### config.mk
export PLATFORM = asap7
export DESIGN_NAME = spi_peripheral
export DESIGN_NICKNAME = d
export VERILOG_FILES = /design/src/rtl/spi_peripheral.sv
export SDC_FILE = /design/constraint.sdc
export NUM_CORES = 1
export LEC_CHECK = 0
export ABC_CLOCK_PERIOD_IN_PS = 420
export BUFFER_PORTS_ARGS = -buffer_cell BUFx2_ASAP7_75t_R
export CAP_MARGIN = 20
export CORE_UTILIZATION = 50
export CORNER = BC
export DETAILED_ROUTE_END_ITERATION = 6
export PLACE_DENSITY = 0.73
export SYNTH_ARGS = -nofsm -noshare
export SYNTH_HDL_FRONTEND = slang
export SYNTH_SLANG_ARGS = --single-unit
### constraint.sdc
# times in ps, capacitances in fF
create_clock -name avmm_clk -period 420 [get_ports avmm_clk]
set_input_delay 42 -clock avmm_clk [delete_from_list [all_inputs] [get_ports avmm_clk]]
set_output_delay 42 -clock avmm_clk [all_outputs]
set_load 3 [all_outputs]
### src/rtl/spi_peripheral.sv
// SPI peripheral (slave) with an Avalon-MM register window. SPI pins are
// oversampled in the avmm_clk domain; any CPOL/CPHA mode, 1-32 bit words, MSB first.
module spi_peripheral (
    input  logic        avmm_clk,
    input  logic        avmm_reset,
    input  logic        avmm_cs,
    input  logic [1:0]  avmm_addr,
    input  logic        avmm_write,
    input  logic [31:0] avmm_writedata,
    input  logic        avmm_read,
    output logic [31:0] avmm_readdata,
    output logic        irq,
    input  logic        spi_clk,
    input  logic        spi_cs_n,
    input  logic        spi_mosi,
    output logic        spi_miso
);

    typedef enum logic [1:0] {ST_IDLE, ST_ACTIVE, ST_DONE} state_t;

    state_t      state, next_state;

    logic        clk_meta, clk_sync, clk_prev;
    logic        cs_meta, cs_sync, cs_prev;
    logic        mosi_meta, mosi_sync;

    logic [31:0] ctrl_q, tx_data_q, rx_data_q, tx_shift, rx_shift;
    logic        tx_empty, rx_valid, overrun, underrun, abort_flag;
    logic [5:0]  len_q, bit_cnt, cfg_len;
    logic [4:0]  cfg_msb, len_msb;
    logic        cpol_q, cpha_q, first_q, miso_q;

    logic        clk_rise, clk_fall, cs_rise, cs_fall;
    logic        lead_edge, trail_edge, sample_edge, shift_edge;
    logic        reg_write, reg_read, wr_ctrl, wr_status, wr_tx, rd_rx, busy;
    logic        do_load, do_sample, do_shift, do_commit, do_abort;

    // Two-flop synchronizers plus one history flop for edge detection.
    always_ff @(posedge avmm_clk) begin
        if (avmm_reset) begin
            {clk_meta, clk_sync, clk_prev} <= 3'b000;
            {cs_meta, cs_sync, cs_prev}    <= 3'b111;
            {mosi_meta, mosi_sync}         <= 2'b00;
        end else begin
            {clk_meta, clk_sync, clk_prev} <= {spi_clk, clk_meta, clk_sync};
            {cs_meta, cs_sync, cs_prev}    <= {spi_cs_n, cs_meta, cs_sync};
            {mosi_meta, mosi_sync}         <= {spi_mosi, mosi_meta};
        end
    end

    assign clk_rise    = clk_sync & ~clk_prev;
    assign clk_fall    = ~clk_sync & clk_prev;
    assign cs_rise     = cs_sync & ~cs_prev;
    assign cs_fall     = ~cs_sync & cs_prev;
    assign lead_edge   = cpol_q ? clk_fall : clk_rise;
    assign trail_edge  = cpol_q ? clk_rise : clk_fall;
    assign sample_edge = cpha_q ? trail_edge : lead_edge;
    assign shift_edge  = cpha_q ? lead_edge : trail_edge;

    assign cfg_len = (ctrl_q[10:3] == 8'd0 || ctrl_q[10:3] > 8'd32) ? 6'd32 : ctrl_q[8:3];
    assign cfg_msb = 5'(cfg_len - 6'd1);
    assign len_msb = 5'(len_q - 6'd1);

    assign reg_write = avmm_cs & avmm_write;
    assign reg_read  = avmm_cs & avmm_read & ~avmm_write;
    assign wr_ctrl   = reg_write & (avmm_addr == 2'd0);
    assign wr_status = reg_write & (avmm_addr == 2'd1);
    assign wr_tx     = reg_write & (avmm_addr == 2'd2);
    assign rd_rx     = reg_read  & (avmm_addr == 2'd3);
    assign busy      = (state != ST_IDLE);

    always_ff @(posedge avmm_clk) begin
        if (avmm_reset) state <= ST_IDLE;
        else            state <= next_state;
    end

    always_comb begin
        next_state = state;
        case (state)
            ST_IDLE:   if (ctrl_q[0] && cs_fall) next_state = ST_ACTIVE;
            ST_ACTIVE: if (cs_rise) next_state = (bit_cnt == len_q) ? ST_DONE : ST_IDLE;
            ST_DONE:   next_state = ST_IDLE;
            default:   next_state = ST_IDLE;
        endcase
    end

    // With cpha=1 the first leading edge only launches the already-presented MSB.
    always_comb begin
        do_load   = 1'b0;
        do_sample = 1'b0;
        do_shift  = 1'b0;
        do_commit = 1'b0;
        do_abort  = 1'b0;
        case (state)
            ST_IDLE:   do_load = ctrl_q[0] & cs_fall;
            ST_ACTIVE: begin
                do_sample = sample_edge & (bit_cnt < len_q);
                do_shift  = shift_edge & ~(cpha_q & first_q);
                do_abort  = cs_rise & (bit_cnt != len_q);
            end
            ST_DONE:   do_commit = 1'b1;
            default:   ;
        endcase
    end

    always_ff @(posedge avmm_clk) begin
        if (avmm_reset) begin
            cpol_q   <= 1'b0;
            cpha_q   <= 1'b0;
            len_q    <= 6'd0;
            tx_shift <= 32'd0;
            rx_shift <= 32'd0;
            bit_cnt  <= 6'd0;
            first_q  <= 1'b0;
            miso_q   <= 1'b0;
        end else if (do_load) begin
            cpol_q   <= ctrl_q[1];
            cpha_q   <= ctrl_q[2];
            len_q    <= cfg_len;
            tx_shift <= tx_data_q;
            rx_shift <= 32'd0;
            bit_cnt  <= 6'd0;
            first_q  <= 1'b1;
            miso_q   <= tx_data_q[cfg_msb];
        end else if (state == ST_ACTIVE) begin
            if (do_sample) begin
                rx_shift <= {rx_shift[30:0], mosi_sync};
                bit_cnt  <= bit_cnt + 6'd1;
            end
            if (do_shift)  tx_shift <= tx_shift << 1;
            if (lead_edge) first_q  <= 1'b0;
            miso_q <= tx_shift[len_msb];
        end else begin
            miso_q <= 1'b0;
        end
    end

    // Register file: event-driven sets take priority over CPU clears.
    always_ff @(posedge avmm_clk) begin
        if (avmm_reset) begin
            ctrl_q        <= 32'h81;
            tx_data_q     <= 32'd0;
            tx_empty      <= 1'b1;
            rx_data_q     <= 32'd0;
            rx_valid      <= 1'b0;
            overrun       <= 1'b0;
            underrun      <= 1'b0;
            abort_flag    <= 1'b0;
            avmm_readdata <= 32'd0;
        end else begin
            if (wr_ctrl) ctrl_q <= avmm_writedata;
            if (wr_tx)   tx_data_q <= avmm_writedata;

            if (wr_tx)        tx_empty <= 1'b0;
            else if (do_load) tx_empty <= 1'b1;

            if (do_load && tx_empty)                underrun <= 1'b1;
            else if (wr_status && avmm_writedata[4]) underrun <= 1'b0;

            if (do_commit && rx_valid)               overrun <= 1'b1;
            else if (wr_status && avmm_writedata[3]) overrun <= 1'b0;

            if (do_abort)                            abort_flag <= 1'b1;
            else if (wr_status && avmm_writedata[5]) abort_flag <= 1'b0;

            if (do_commit) rx_data_q <= rx_shift;

            if (do_commit)  rx_valid <= 1'b1;
            else if (rd_rx) rx_valid <= 1'b0;

            if (reg_read) begin
                case (avmm_addr)
                    2'd0:    avmm_readdata <= ctrl_q;
                    2'd1:    avmm_readdata <= {26'd0, abort_flag, underrun, overrun,
                                               tx_empty, rx_valid, busy};
                    2'd2:    avmm_readdata <= tx_data_q;
                    default: avmm_readdata <= rx_data_q;
                endcase
            end
        end
    end

    assign irq      = ctrl_q[19] & rx_valid;
    assign spi_miso = miso_q;

endmodule

==> key figures <==
Synth
  – Most frequent cell after synthesis: DFFHQNx1
  – Largest family of logic cells by synthesized area: compound AO/OA/AOI/OAI gates
  – Leading area contributor after synthesis: DFFHQNx1
  – Synth top area share: about 41%
  – Synth Cell Area: approximately 160 sq um
  – Post-synthesis sequential area ratio: between 40% and 50%
  – Synthesized-area fraction occupied by adder cells: less than 1%
  – Post-Synthesis Cells: 1,233
  – Simple-Gate Fraction of Synth Area: 21.4%
  – Synthesized Nets: ~1,300
  – Synth warn: 1
  – Compound-Gate Fraction of Synth Area: 27.8%
  – Number of distinct library cells after synthesis: 34
  – Leading cell types by count after synthesis: 223 x DFFHQNx1, 222 x OA211x2, 173 x NAND2x1
  – Asr flop ratio synth: 0%
  – Register bit total from synthesis: 223
  – Synth area leaders: DFFHQNx1 41%, OA211x2 16%, NAND2x1 9.6%
  – Xor and xnor area share after synthesis: 0.842%
  – Avg Cell Area, Syn: roughly 0.13 sq um
  – Dominant synthesized flop cell: DFFHQNx1

CTS
  – Clock latency on the worst-skew pair: ~75 ps
  – Clock slew at reported path FFs: ~13 ps
  – Cts repair resizes: 0
  – Clk buf depth: 3
  – Clock sink count: roughly 220
  – CTS Buf Count: 26
  – H-Tree Depth: 1
  – CTS tree: built
  – Root buf cell: BUFx4

Critical path
  – Critical path class: reg -> reg
  – Worst EP arrival: about 380 ps
  – Required time of the critical path: approximately 500 ps
  – Max Fanout on Critical Path: 68
  – CP Capture Type: flip-flop
  – CP startpoint kind: flip-flop

STA
  – Slew margin rel.: a little under two fifths
  – Setup repair after global routing missed its margin: no
  – Layout Skew: around 5.6 ps
  – Minimum clock period after layout: a little over 300 ps
  – Period utilization: between 70% and 80%
  – Slew Viols, Final: 0
  – Final setup vio count: 0
  – Final Hold Viols: 0
  – Setup_tns: 0 ps
  – FMAX: between 3000 and 4000 MHz
  – Slew @ Worst Pin: between 200 and 250 ps

Floorplan
  – Row Count: 65
  – Initial Util: between 50% and 60%
  – Die area: around 390 sq um
  – # IOs: 76
  – Die Span Y: 19.7 um
  – Die X: a little under 20 um
  – Core area: roughly 310 sq um

Detailed routing
  – Final WL: roughly 3400 um
  – Wire length on M4: roughly 330 um
  – M3 routed WL: about 1600 um
  – Routed len/inst: about 2.3 um
  – Top Layer Used: M6
  – Vias/cell: 7.82
  – Wl on M2: between 1000 and 1500 um
  – DR pass1 iterations: 4
  – Residual DRC: 0
  – DR iter-0 viols: about 330
  – Vias: around 11,000
  – Detail Route Antenna Nets: 0

Layout
  – Reg area: approximately 65 sq um
  – Post-Layout Inst Area: 172 sq um
  – Diode count: 0
  – Area taken by multi-input logic gates: about 79 sq um
  – Share of cells above drive strength 1: 41.0%
  – Final-layout fill cell count: between 1,500 and 2,000
  – Fin nets: approximately 1,400
  – Area Overhead vs Synth: 9.43%
  – Layout Cells excl Fill: between 1,000 and 1,500

GRT
  – GR Util All Layers: around 10%
  – First-pass GRT wire length: ~5200 um
  – Vias in the first global route: 10,000
  – Gr ovfl total: 0
  – Pin count of the biggest net entering global routing: 69

Place
  – I/O Buffers: 75
  – GP Congestion: slightly below 0.6
  – Placed Cells: roughly 1,400
  – DP Area: 161 sq um
  – Post-detail-place hpwl: between 2000 and 2500 um

Run
  – Max Cap Viol: 0

Status
  – Status: complete, no violations

Power
  – Lkg Pwr: about 110 nW
  – Final Power: roughly 0.0017 W
  – Power Dens Cells: 10,000 mW/mm^2
  – Max VDD drop: between 2 and 3 mV

Hold path
  – HP Class: in -> reg
routing by layer:
| metal | vias to the layer above | global-route usage [%] |
|---|---|---|
| M7 | - | 0 |
| M6 | 0 | 0 |
| M5 | 2 | 1.38 |
| M4 | 62 | 2.29 |
| M3 | 666 | 20.3 |
| M2 | 6296 | 26.1 |
| M1 | 4422 | - |
flip-flops by register name, indices dropped and copies added, names as in the netlist, 2 cells and up:
register       flops
avmm_readdata     32
ctrl_q            32
rx_data_q         32
rx_shift          32
tx_data_q         32
tx_shift          32
bit_cnt            6
len_q              6
state              2
cell usage in the layout (no fill, tap or decap), drive strengths merged:
master	n
AND2	45
AND5	1
AOI221	2
MAJ	1
OAI21	11
AO32	4
NOR3	3
NAND2	173
NOR2	48
OR5	4
AOI21	5
OAI22	21
AO33	1
XNOR2	8
OA211	222
INV	139
AO21	52
OR3	65
AO22	1
AND4	9
OA21	52
NAND3	2
AO221	4
OA22	8
DFFHQN	223
BUF	201
OR2	8
AND3	20
AOI22	1
critical path, stage by stage (launching register included):
cell,delay [ps]
DFFHQNx1,48
INVx1,36
OR5x2,46
BUFx3,39
OA211x2,69
OA21x2,19
report_power, final:
part	switching, W	internal (W)
Combinational	0.0000981	0.0000976
Sequential	0.0000223	0.000830
Clock	0.000289	0.000388
kinds of logic (layout without fill, tap and decap cells):
| group | after synthesis | count (layout) |
|---|---|---|
| flip-flops | 223 | 223 |
| AO/OA/AOI/OAI | 384 | 384 |
| buffers and inverters | 239 | 340 |
| XOR/XNOR | 8 | 8 |
| AND/OR/NAND/NOR | 378 | 378 |
| adder cells (fa/ha/maj) | 1 | 1 |
path summary, 6_finish.rpt:
| path | startpoint | endpoint | slack (ps) | cells past startpoint |
|---|---|---|---|---|
| setup / recovery | state[0] | tx_shift[6] | 113 | 5 |
| setup reg to reg | state[0] | tx_shift[6] | 113 | 5 |
| hold / removal | spi_clk | clk_meta | 2 | 4 |
| hold reg to reg | cs_meta | cs_sync | 32 | 1 |
area by class of cell:
class	instances	share of cell area, %
timing repair buffer	157	6.91
inverter	138	3.51
sequential	223	37.7
clock buffer	44	3.80
clock inverter	1	0.0423
multi-input combinational	771	45.8
tap	130	2.20
stage by stage:
stage / util (%) / hold slack (ps) / setup slack (ps)
after floorplan: - / 30.4 / 166
after global placement: 51.8 / 31.9 / 142
after detailed placement: 51.8 / 31.0 / 140
after CTS: 55.2 / 0.347 / 139
after global routing: 55.5 / 0.279 / 114
final: 55.5 / 2.23 / 113
what timing repair did:
item	in CTS	in global routing
setup buffers	0	0
hold buffers	57	9
hold endpoints to repair	72	13
(Power assumes the default switching activity.)
